**src/rtl/fetch_pkg.sv**
```systemverilog
// Shared definitions for the instruction fetch stage: default widths,
// the HALT opcode and the fetch FSM state encoding.
package fetch_pkg;

    localparam int DEF_ADDR_W  = 8;
    localparam int DEF_INSTR_W = 16;

    localparam logic [3:0] OPC_HALT = 4'hF;

    typedef enum logic [1:0] {
        IDLE   = 2'd0,
        REQ    = 2'd1,
        HOLD   = 2'd2,
        HALTED = 2'd3
    } fetch_state_t;

    function automatic logic is_halt(input logic [3:0] opcode);
        return opcode == OPC_HALT;
    endfunction

endpackage

```
**src/rtl/fetch_unit.sv**
```systemverilog
// Instruction fetch stage: requests the word at PC, holds it for decode
// behind a valid/ready handshake and steers the PC register via Next_PC.
module fetch_unit
    import fetch_pkg::*;
#(
    parameter int ADDR_W  = DEF_ADDR_W,
    parameter int INSTR_W = DEF_INSTR_W
) (
    input  logic               Clk,
    input  logic               Clear_n,
    input  logic [ADDR_W-1:0]  PC,
    output logic [ADDR_W-1:0]  Next_PC,
    output logic               Mem_Req,
    output logic [ADDR_W-1:0]  Mem_Addr,
    input  logic               Mem_Ack,
    input  logic [INSTR_W-1:0] Mem_Data,
    output logic [INSTR_W-1:0] Instr,
    output logic               Instr_Valid,
    input  logic               Instr_Ready,
    input  logic               Branch_Taken,
    input  logic [ADDR_W-1:0]  Branch_Target,
    output logic               Halted
);

    fetch_state_t       state_q, state_d;
    logic [INSTR_W-1:0] instr_q;
    logic               instr_valid_q, instr_valid_d;
    logic               halted_q;
    logic               load_instr;
    logic               mem_req_c;
    logic [ADDR_W-1:0]  next_pc_c;
    logic               redirect;

    // A branch redirects from any live state; once halted only reset exits.
    assign redirect = Branch_Taken && (state_q != HALTED);

    // NOTE: every signal gets a default before the case so no path leaves
    // it unassigned; otherwise synthesis infers a latch.
    always_comb begin
        state_d       = state_q;
        instr_valid_d = instr_valid_q;
        load_instr    = 1'b0;
        mem_req_c     = 1'b0;
        next_pc_c     = PC;

        case (state_q)
            IDLE: begin
                state_d = REQ;
            end
            REQ: begin
                mem_req_c = 1'b1;
                if (Mem_Ack) begin
                    load_instr    = 1'b1;
                    instr_valid_d = 1'b1;
                    next_pc_c     = PC + ADDR_W'(1);
                    state_d       = HOLD;
                end
            end
            HOLD: begin
                if (instr_valid_q && Instr_Ready) begin
                    instr_valid_d = 1'b0;
                    state_d       = is_halt(instr_q[INSTR_W-1 -: 4]) ? HALTED : REQ;
                end
            end
            HALTED: begin
                instr_valid_d = 1'b0;
            end
            default: begin
                state_d       = IDLE;
                instr_valid_d = 1'b0;
            end
        endcase

        // The redirect withdraws any outstanding request and discards a
        // same-cycle ack; a same-cycle transfer is consumed but cannot halt.
        if (redirect) begin
            state_d       = REQ;
            next_pc_c     = Branch_Target;
            instr_valid_d = 1'b0;
            load_instr    = 1'b0;
            mem_req_c     = 1'b0;
        end
    end

    // NOTE: sequential state uses non-blocking assignments so every flop
    // samples pre-edge values regardless of statement order.
    always_ff @(posedge Clk or negedge Clear_n) begin
        if (!Clear_n) begin
            state_q       <= IDLE;
            instr_q       <= '0;
            instr_valid_q <= 1'b0;
            halted_q      <= 1'b0;
        end else begin
            state_q       <= state_d;
            instr_valid_q <= instr_valid_d;
            halted_q      <= (state_d == HALTED);
            if (load_instr) begin
                instr_q <= Mem_Data;
            end
        end
    end

    assign Mem_Req     = mem_req_c;
    assign Mem_Addr    = PC;
    assign Next_PC     = next_pc_c;
    assign Instr       = instr_q;
    assign Instr_Valid = instr_valid_q;
    assign Halted      = halted_q;

endmodule

```
**config.mk**
```make
export PLATFORM = ihp-sg13g2
export DESIGN_NAME = fetch_unit
export DESIGN_NICKNAME = d
export VERILOG_FILES = /design/src/rtl/fetch_pkg.sv /design/src/rtl/fetch_unit.sv
export SDC_FILE = /design/constraint.sdc
export NUM_CORES = 1
export LEC_CHECK = 0
export BUFFER_PORTS_ARGS = -buffer_cell sg13g2_buf_2
export CAP_MARGIN = 5
export CORE_MARGIN = 20
export CORE_UTILIZATION = 43
export CTS_BUF_LIST = sg13g2_buf_8
export DETAILED_ROUTE_END_ITERATION = 16
export GPL_ROUTABILITY_DRIVEN = 0
export PLACE_DENSITY = 0.85
export SETUP_SLACK_MARGIN = 0.1
export SYNTH_ARGS = -nofsm -noshare
export SYNTH_HDL_FRONTEND = slang
export SYNTH_SLANG_ARGS = --single-unit
```
**constraint.sdc**
```tcl
create_clock -name Clk -period 0.9 [get_ports Clk]
set_input_delay 0.09 -clock Clk [delete_from_list [all_inputs] [get_ports Clk]]
set_output_delay 0.09 -clock Clk [all_outputs]
set_load 0.01 [all_outputs]
```
# Yosys cells after proc, flatten, opt, wreduce, memory -nomap -nowiden
# Index checks and enable logic that the tools add are counted.
# op_classes
n_addsub,1
n_eq_ne,8
muxes,17
reduce_logical,5
# op_table
op,count
$mux W8,3
$add A8 B1 Y8 const B,1
$mux W1,8
$mux W2,4
$eq A2 B2 Y1 const B,3
$ne A3 B3 Y1 const B,2
$pmux W2 S3,1
$eq A4 B4 Y1 const B,1
$reduce_bool A4 Y1,1
$pmux W1 S3,1
$reduce_and A3 Y1,1
$eq A2 B1 Y1 const B,1
$logic_and A1 B1 Y1,2
$logic_not A2 Y1,1
$ne A2 B2 Y1 const B,1
# word_totals
ff_bits,20
inputBits,37
elab_cells,35

# Depth between registers and ports, before layout
# Gate-level depths: netlist (run 1).
# logic_depth
depth_word,6
ltp_mapped,7

# Worst setup path before layout (run 1)
# OpenSTA, ideal clock, no wires.
# synth_timing
path_type,reg-to-output
from,reg state_q[1]
to,out Next_PC[7]
t_arrival_ns,0.850
t_required_ns,0.810
path_slack_ns,-0.040
path_stages_with_launch,6
path_buffers,1
cell_sequence,dfrbpq_1 > buf_8 > nand3b_1 > nor3_2 > a221oi_1 > nand3b_1
# synth_via
elab_chain_cells,3
elab_cells_between_ends,5
classes_between,2 x eq/ne; 2 x mux; 1 x reduce/logical
# synth_rtl
item,line_no,text
from (decl),fetch_unit.sv:25,"fetch_state_t state_q, state_d;"
from (signal assigned),fetch_unit.sv:94,state_q <= state_d;
$eq A2 B1 Y1 or $ne A2 B2 Y1 (tied branches),"fetch_unit.sv:46, fetch_unit.sv:35",
$mux W8 or $logic_and A1 B1 Y1 (tied branches),"fetch_unit.sv:46, fetch_unit.sv:35",
$mux W8 *,fetch_unit.sv:76,if (redirect) begin
to (decl),fetch_unit.sv:12,"output logic [ADDR_W-1:0] Next_PC,"
# Every way passes the cells marked *; elsewhere a longest branch is shown, timed or not.

# Worst setup path in the final report (run 1)
# Ends and elaborated chain as after synthesis.

==> run_results.csv, run 1 <==
group,metric,value,unit
cts,clk_pin_slew,0.03,ns
die,core,4470,um2
die,die_h,110,um
cts,cts_buffer_depth,2,
global_route,grt_overflow,0,
logic_synthesis,avgSynthCellArea,17.9,um2
setup_path,cp_data_required_time,0.81,ns
detailed_routing,finalWirelength,5.75,mm
logic_synthesis,synth-compound-area-share,8.58,%
die,initial_core_util,47.3,%
detailed_routing,first_iter_violations,89,
place,dp_hpwl,4.85,mm
sta,setup_ws,-0.199,ns
final_layout,drive_above_1_share,44.2,%
sta,drv_fanout,0,
die,num_rows,17,
global_route,antenna_found_initial,0,
final_layout,antennaDiodeCount,0,
die,tap_cells,0,
setup_path,start_kind,"register",
outcome,violations,"setup timing",
sta,finalCriticalPeriod,1.10,ns
die,io_pins,72,
setup_path,setup.worst_path.end_class,"output port",
logic_synthesis,yosys_warnings,1,
cts,cts_tree,"built",
detailed_routing,vias,1180,
cts,h-tree-depth,2,
logic_synthesis,yosys.area_share.xor_xnor,4.12,%
sta,rsz0062_at_grt,"yes",
place,io_buffers,71,
global_route,grt_max_degree,9,
detailed_routing,drtAntennaViolNets,0,
detailed_routing,wl_per_cell,26.7,um
outcome,status,"complete, but fails checks",
die,die_x,110,um
power,power,3.15,mW
sta,skew,0.00227,ns
power,p_per_area,1040,nW/um2
detailed_routing,via_per_inst,5.49,
power,peakVddDrop,0.00809,V
setup_path,path_max_fanout,4,
cts,cts.sinks,20,
logic_synthesis,syn_area,2110,um2
sta,finalCritPeriodShare,122,%
final_layout,final_common_cell,"buf_2",
sta,tightest_slew,0.227,ns
cts,hold_buffers,0,
setup_path,arrival,1.01,ns
logic_synthesis,netlist_instances,118,
sta,slew_headroom,90.9,%
global_route,grt_pass1_wl,8.55,mm
detailed_routing,drc,0,
logic_synthesis,synth_comb_area_leader,"simple AND/OR/NAND/NOR gates",
cts,clock_latency,0.14,ns
job,maxCapViolations,0,
final_layout,finish.utilization,68.0,%
sta,finalSetupViolCount,24,
die,die-area,12100,um2
global_route,grt_use_total,6.47,%
final_layout,fin_cells,215,
logic_synthesis,synth_seq_cells,20,
power,leakagePower,115,nW
final_layout,syn2layout_area_growth,43.9,%
logic_synthesis,synth_nets,155,
logic_synthesis,yosys.area_share.simple,16.6,%
setup_path,path_class,"register to output port",
final_layout,mostFrequentLayoutCells,"75 x buf_2, 24 x buf_1, 18 x dfrbpq_1",
final_layout,final_nets,251,
hold_path,hp-class,"primary input to register",
logic_synthesis,synthMuxAreaShare,13.7,%
logic_synthesis,synth_cell_types,25,
cts,cts_buffers,5,
detailed_routing,drtPass1Iterations,4,
sta,max_freq,910,MHz
global_route,grt_pass1_vias,1208,
cts,root_buffer,"buf_8",
sta,final_hold_viol_count,0,
logic_synthesis,synth_seq_area_share,46.4,%
place,placed_cells,200,
sta,slew_viol_final,0,
[metal layers]
metal	vias to the layer above	GRT usage, %	routed length (um)
Metal1	608	-	-
Metal4	0	0	184
Metal5	-	0	0
Metal2	539	17.9	3300
Metal3	33	9.16	2270
[cell type report]
class,count,area (um2)
clock inverter,3,16.3
sequential,20,983
clock buffer,5,118
fill,212,1430
timing repair buffer,104,963
multi-input combinational,77,927
inverter,6,32.7
[repair_timing]
item                       CTS  global route
pin swaps                    4             2
gates resized for setup      8             4
setup buffers                4             3
gates cloned                 0             0
setup endpoints to repair   26            27
[worst paths after layout]
kind,from,end,slack [ns],cells after the start
max,state_q[1],Next_PC[7],-0.20,7
min,Mem_Data[8],Instr[8],0.14,2
max reg2reg,state_q[0],Instr[0],-0.03,5
min reg2reg,Instr[11],Instr[11],0.32,1
max in group asynchronous,Clear_n,Instr[13],0.45,2
min in group asynchronous,Clear_n,Instr[1],0.16,1
[cell usage after synthesis, drive strengths merged]
cell type	count	area [um2]
buf	15	192
or2	1	10.9
xnor2	3	43.5
and2	5	45.4
xor2	3	43.5
nand4	3	32.7
nand2b	3	27.2
mux2	16	290
nor2	4	29.0
nor3	3	34.5
nor4	1	21.8
nand2	9	65.3
o21ai	8	72.6
nand3	3	27.2
a21o	1	12.7
a22oi	2	21.7
inv	6	32.7
a21oi	5	45.4
nor2b	2	18.1
nand3b	3	38.1
dfrbpq	20	980
a221oi	2	29.0
[where the power goes]
| group | internal, mW | switching (mW) | total, mW |
|---|---|---|---|
| sequential | 1.66 | 0.130 | 1.80 |
| clock | 0.419 | 0.230 | 0.649 |
| combinational | 0.405 | 0.305 | 0.710 |
| total | 2.49 | 0.665 | 3.15 |
[per-stage QoR]
stage / instance area (um2) / hold WS [ns] / TNS, ns / setup WS (ns)
2_1_floorplan: 2120 / 0.187 / -0.190 / -0.0173
3_3_place_gp: 2800 / 0.279 / -0.219 / -0.0208
3_5_place_dp: 2800 / 0.281 / -1.05 / -0.0747
4_1_cts: 3010 / 0.137 / -1.26 / -0.171
5_1_grt: 3040 / 0.142 / -2.47 / -0.269
6_report: 3040 / 0.140 / -1.41 / -0.199
[state kept, by name (all words and copies together), names as in the netlist]
name,cells
Halted,1
Instr,16
Instr_Valid,1
state_q,2
[kinds of logic (layout without fill, tap and decap cells)]
| family | Yosys count | count (layout) |
|---|---|---|
| xor+xnor | 6 | 6 |
| flops | 20 | 20 |
| simple gates | 37 | 37 |
| buf+inv | 21 | 118 |
| compound gates | 18 | 18 |
| mux | 16 | 16 |
[worst max-delay path: stages, from the launching register on]
cell      delay, ns
dfrbpq_2       0.19
nand3b_1       0.11
buf_4          0.10
nor3_2         0.12
buf_1          0.12
nand3_1        0.08
nand3b_1       0.05
buf_2          0.09
No activity file was read; power rests on OpenSTA's default activity.
==> run 2: changes to the inputs <==
CORE_UTILIZATION = 51   (was 43)
PLACE_DENSITY = 0.94   (was 0.85)
clock period = 1.3 ns   (was 0.9 ns; I/O delays follow)
==> run 2 against run 1 <==
  * Routed wire length is 4.6% higher
  * The run now ends clean
  * Cell count is 11% lower
  * Sequential power is 30% lower
  * Largest power group unchanged
  * Worst setup slack better by 0.33 ns
  * Non-clock buffer count is 20 lower
  * Largest cell class unchanged
  * Worst hold slack better by 0.042 ns
  * Critical endpoint is now Next_PC[6]
  * Cell area is 7.9% lower
  * Clock power is 34% lower
  * Utilization is 4.6 points higher
  * Die area is 10% lower
  * Register-to-register slack better by 0.26 ns
==> run_results.csv, run 2 (synthesized netlist as in run 1, its figures left out) <==
group,metric,value,unit
sta,slew_viol_final,0,
sta,max_freq,853,MHz
power,leakagePower,91.5,nW
cts,cts_tree,"built",
detailed_routing,drtPass1Iterations,4,
die,die-area,10900,um2
cts,h-tree-depth,2,
sta,tightest_slew,0.234,ns
place,dpl-instance-area,2620,um2
detailed_routing,vias,1141,
cts,cts.sinks,20,
cts,root_buffer,"buf_8",
setup_path,setup.worst_path.end_class,"output port",
sta,rsz0062_at_grt,"yes",
final_layout,mostFrequentLayoutCells,"76 x buf_2, 19 x dfrbpq_1, 16 x mux2_1",
sta,holdWs,0.182,ns
job,maxCapViolations,0,
die,initial_core_util,54.7,%
sta,drv_fanout,0,
global_route,grt_max_degree,9,
place,pre_cts_slack,0.191,ns
setup_path,r2r-start,"state_q[0]",
sta,finalSetupTns,0,ns
sta,skew,0.00212,ns
die,tap_cells,0,
die,core,3860,um2
final_layout,syn2layout_area_growth,32.5,%
final_layout,finish.utilization,72.6,%
detailed_routing,drtAntennaViolNets,0,
detailed_routing,finalWirelength,6.02,mm
setup_path,start_kind,"register",
outcome,status,"finished, final reports clean",
power,peakVddDrop,0.00278,V
die,io_pins,72,
place,io_buffers,71,
setup_path,timing.rr.end,"Instr[8]",
global_route,grt_pass1_wl,8.70,mm
place,placed_cells,182,
hold_path,hold_start,"Mem_Data[15]",
cts,clock_latency,0.14,ns
setup_path,path_class,"register to output port",
setup_path,arrival,1.04,ns
die,die_h,104,um
die,die_x,104,um
setup_path,ff2ff_setup_slack,0.23,ns
sta,finalCriticalPeriod,1.17,ns
detailed_routing,first_iter_violations,85,
cts,clk_pin_slew,0.02,ns
final_layout,final_common_cell,"buf_2",
detailed_routing,drc,0,
setup_path,cp_data_required_time,1.17,ns
sta,setup_ws,0.127,ns
cts,cts_buffers,5,
final_layout,antennaDiodeCount,0,
cts,cts_buffer_depth,2,
final_layout,final_nets,231,
global_route,grt_use_total,7.76,%
sta,slew_headroom,90.7,%
global_route,grt_overflow,0,
die,num_rows,16,
hold_path,hp-class,"primary input to register",
power,p_per_area,778,nW/um2
place,dp_hpwl,4.85,mm
sta,final_hold_viol_count,0,
setup_path,path_max_fanout,4,
hold_path,whs_endpoint,"Instr[15]",
final_layout,largest_reg_flops,16,
global_route,antenna_found_initial,0,
detailed_routing,wl_per_cell,31.3,um
global_route,grt_pass1_vias,1124,
final_layout,fin_cells,192,
hold_path,holdPathStages,2,
detailed_routing,via_per_inst,5.94,
final_layout,drive_above_1_share,45.8,%
power,power,2.18,mW
sta,finalCritPeriodShare,90.2,%
sta,finalSetupViolCount,0,
setup_path,rr_worst_depth,5,
final_layout,design_area,2800,um2
-- run 2: layout make-up --
class,instances,area [um2]
inverter,6,32.7
fill,162,1060
multi-input combinational,77,914
timing repair buffer,84,755
clock buffer,5,118
sequential,20,982
-- run 2: routing by layer --
metal   wire length, um  share of wire (%)  GRT usage, %
Metal2             3960                 66          25.2
Metal4              243                4.0             0
Metal5                0                  0             0
Metal3             1820                 30          8.27
-- run 2: worst max-delay path, cell delays in order (launching register included) --
cell	delay, ns
dfrbpq_1	0.20
nand3b_1	0.11
buf_4	0.10
buf_1	0.08
nor4_2	0.13
xnor2_1	0.12
o21ai_1	0.07
buf_2	0.09
-- run 2: power by group --
group	switching [mW]	internal (mW)
Sequential	0.103	1.15
Combinational	0.220	0.276
Clock	0.146	0.283
-- run 2: worst max-delay path by stage --
stage	from	endpoint	slack, ns	cells past startpoint
3_5_place_dp	state_q[0]	Instr[0]	0.19	5
4_1_cts	state_q[1]	Next_PC[3]	0.13	5
2_1_floorplan	state_q[1]	Next_PC[7]	0.32	5
5_1_grt	state_q[0]	Next_PC[6]	0.06	7
3_3_place_gp	state_q[1]	Next_PC[7]	0.23	5
6_report	state_q[0]	Next_PC[6]	0.13	7
-- run 2: timing repair --
item                       CTS  global route
hold buffers                 0             0
setup endpoints to repair    7            21
pin swaps                    0             5
gates resized for setup      2             4
setup buffers                2             3
==> run 3: changes to the inputs <==
CELL_PAD_IN_SITES_DETAIL_PLACEMENT = 1   (was unset)
CELL_PAD_IN_SITES_GLOBAL_PLACEMENT = 2   (was unset)
CORE_UTILIZATION = 31   (was 51)
==> run 3 against run 2 <==
  * Total power fell by 0.68%
  * Fmax fell by 3.0%
  * First-iteration DRC count fell by 47%
  * Worst hold slack got worse by 0.051 ns
  * Critical path depth fell by 1
==> run_results.csv, run 3 (synthesized netlist as in run 1, its figures left out) <==
group,metric,value,unit
sta,final_hold_viol_count,0,
detailed_routing,finalWirelength,5.84,mm
power,switching_share,20.9,%
cts,cts_tree,"built",
setup_path,timing.rr.end,"Instr[12]",
final_layout,final_common_cell,"buf_2",
power,power,2.17,mW
cts,cts.sinks,20,
power,p_switching,0.454,mW
power,leakagePower,228,nW
setup_path,cp_data_required_time,1.17,ns
place,dp_hpwl,4.87,mm
job,maxCapViolations,0,
place,pre_cts_slack,0.170,ns
die,io_pins,72,
setup_path,cp.buffers_inverters,2,
hold_path,holdPathStages,2,
detailed_routing,drc,0,
sta,finalCriticalPeriod,1.21,ns
power,p_per_area,766,nW/um2
power,intPower,1.71,mW
detailed_routing,route.metal3.wl,3.04,mm
detailed_routing,via_per_inst,5.57,
cts,cts_buffers,5,
setup_path,path_class,"register to output port",
sta,skew,0.00238,ns
power,peakVddDrop,0.00540,V
setup_path,critPathMaxStageDelay,0.20,ns
global_route,grt_overflow,0,
final_layout,design_area,2830,um2
global_route,grt_max_degree,9,
power,pwr-share-clk,20.4,%
detailed_routing,wl_metal4,67,um
die,die-area,15000,um2
setup_path,cp_slowest_cell,"dfrbpq_2",
sta,holdWs,0.131,ns
final_layout,fillCellCount,477,
place,io_buffers,71,
sta,rsz0062_at_grt,"yes",
die,tap_cells,0,
outcome,status,"finished, final reports clean",
hold_path,hp-class,"primary input to register",
setup_path,path_max_fanout,5,
die,die_h,123,um
final_layout,final_nets,236,
sta,max_freq,827,MHz
setup_path,crit_path_cell_trace,"nand3b_1 -> buf_1 -> nor3_2 -> a221oi_1 -> nand3b_1 -> buf_2",
hold_path,hold_start,"Branch_Taken",
sta,drv_fanout,0,
cts,clk_pin_slew,0.03,ns
global_route,grt_pass1_wl,8.44,mm
setup_path,ff2ff_setup_slack,0.13,ns
setup_path,rr_worst_depth,6,
setup_path,crit_family,"simple AND/OR/NAND/NOR gates",
final_layout,mostFrequentLayoutCells,"74 x buf_2, 18 x dfrbpq_1, 16 x mux2_1",
final_layout,regArea,983,um2
global_route,grt_pass1_vias,1223,
setup_path,start_kind,"register",
detailed_routing,wl_per_cell,29.6,um
sta,tightest_slew,0.225,ns
die,die_x,123,um
sta,slew_viol_final,0,
detailed_routing,drtAntennaViolNets,0,
final_layout,syn2layout_area_growth,33.8,%
setup_path,path_common_cell,"nand3b_1",
detailed_routing,drtPass1Iterations,4,
final_layout,drive_above_1_share,43.7,%
global_route,antenna_found_initial,0,
die,num_rows,21,
setup_path,r2r-start,"state_q[1]",
final_layout,antennaDiodeCount,0,
cts,h-tree-depth,2,
die,initial_core_util,32.4,%
setup_path,arrival,1.08,ns
detailed_routing,first_iter_violations,45,
hold_path,whs_endpoint,"Instr_Valid",
sta,setup_ws,0.0915,ns
cts,root_buffer,"buf_8",
sta,slew_headroom,91.0,%
sta,finalSetupViolCount,0,
sta,finalCritPeriodShare,93.0,%
power,power_frac_comb,22.4,%
detailed_routing,metal2_length,2.73,mm
global_route,grt_use_total,5.15,%
cts,clock_latency,0.14,ns
setup_path,setup.worst_path.end_class,"output port",
cts,cts_buffer_depth,2,
place,dpl-instance-area,2640,um2
detailed_routing,vias,1097,
final_layout,multi_input_area,914,um2
die,core,6520,um2
final_layout,largest_reg_flops,16,
power,seqPwrFrac,57.2,%
[run 3: area by class of cell]
class	instances	share of cell area (%)
clock buffers	5	4.17
repair buffers	89	27.6
inverters	6	1.15
multi-input cells	77	32.3
flip-flops and latches	20	34.8
[run 3: how the worst max path moves through the flow]
stage                             from         end  depth (start not counted)
after floorplan             state_q[1]  Next_PC[7]                          5
after global placement    Branch_Taken  Next_PC[4]                          7
after detailed placement    state_q[1]   Instr[12]                          5
after CTS                   state_q[1]  Next_PC[6]                          6
after global routing        state_q[1]  Next_PC[3]                          6
final                       state_q[1]  Next_PC[7]                          6
[run 3: what timing repair did]
item / in CTS / in global routing
endpoints found under the setup margin: 6 / 7
gates resized for setup: 2 / 2
hold buffers: 0 / 0
setup buffers: 1 / 8
pin swaps: 1 / 6
[run 3: power by group through the flow]
stage | logic [mW] | registers [mW] | clock network (mW)
after floorplan | 0.154 | 1.28 | 0
after global placement | 0.480 | 1.24 | 0
after detailed placement | 0.495 | 1.25 | 0
after CTS | 0.501 | 1.24 | 0.448
after global routing | 0.530 | 1.25 | 0.469
final | 0.486 | 1.24 | 0.442
[run 3: worst reg2reg max path, stage by stage, from the launching register on]
cell,delay (ns)
dfrbpq_2,0.20
buf_1,0.08
nor2_1,0.10
and2_1,0.12
and2_1,0.18
buf_2,0.17
mux2_1,0.19
[run 3: layer usage]
layer   share of wire, %  GRT usage (%)  vias to the layer above
Metal3                52           9.54                       10
Metal4               1.1              0                        0
Metal1                 -              -                      572
Metal2                47           11.2                      515
Metal5                 0              0                        -
[run 3: per-stage QoR]
stage,setup TNS (ns),util [%],std cells
finish,0,43.4,197
global route,-0.00623,43.4,197
CTS,0,42.4,189
detailed placement,0,40.5,183
global placement,0,40.5,183
floorplan,0,-,118
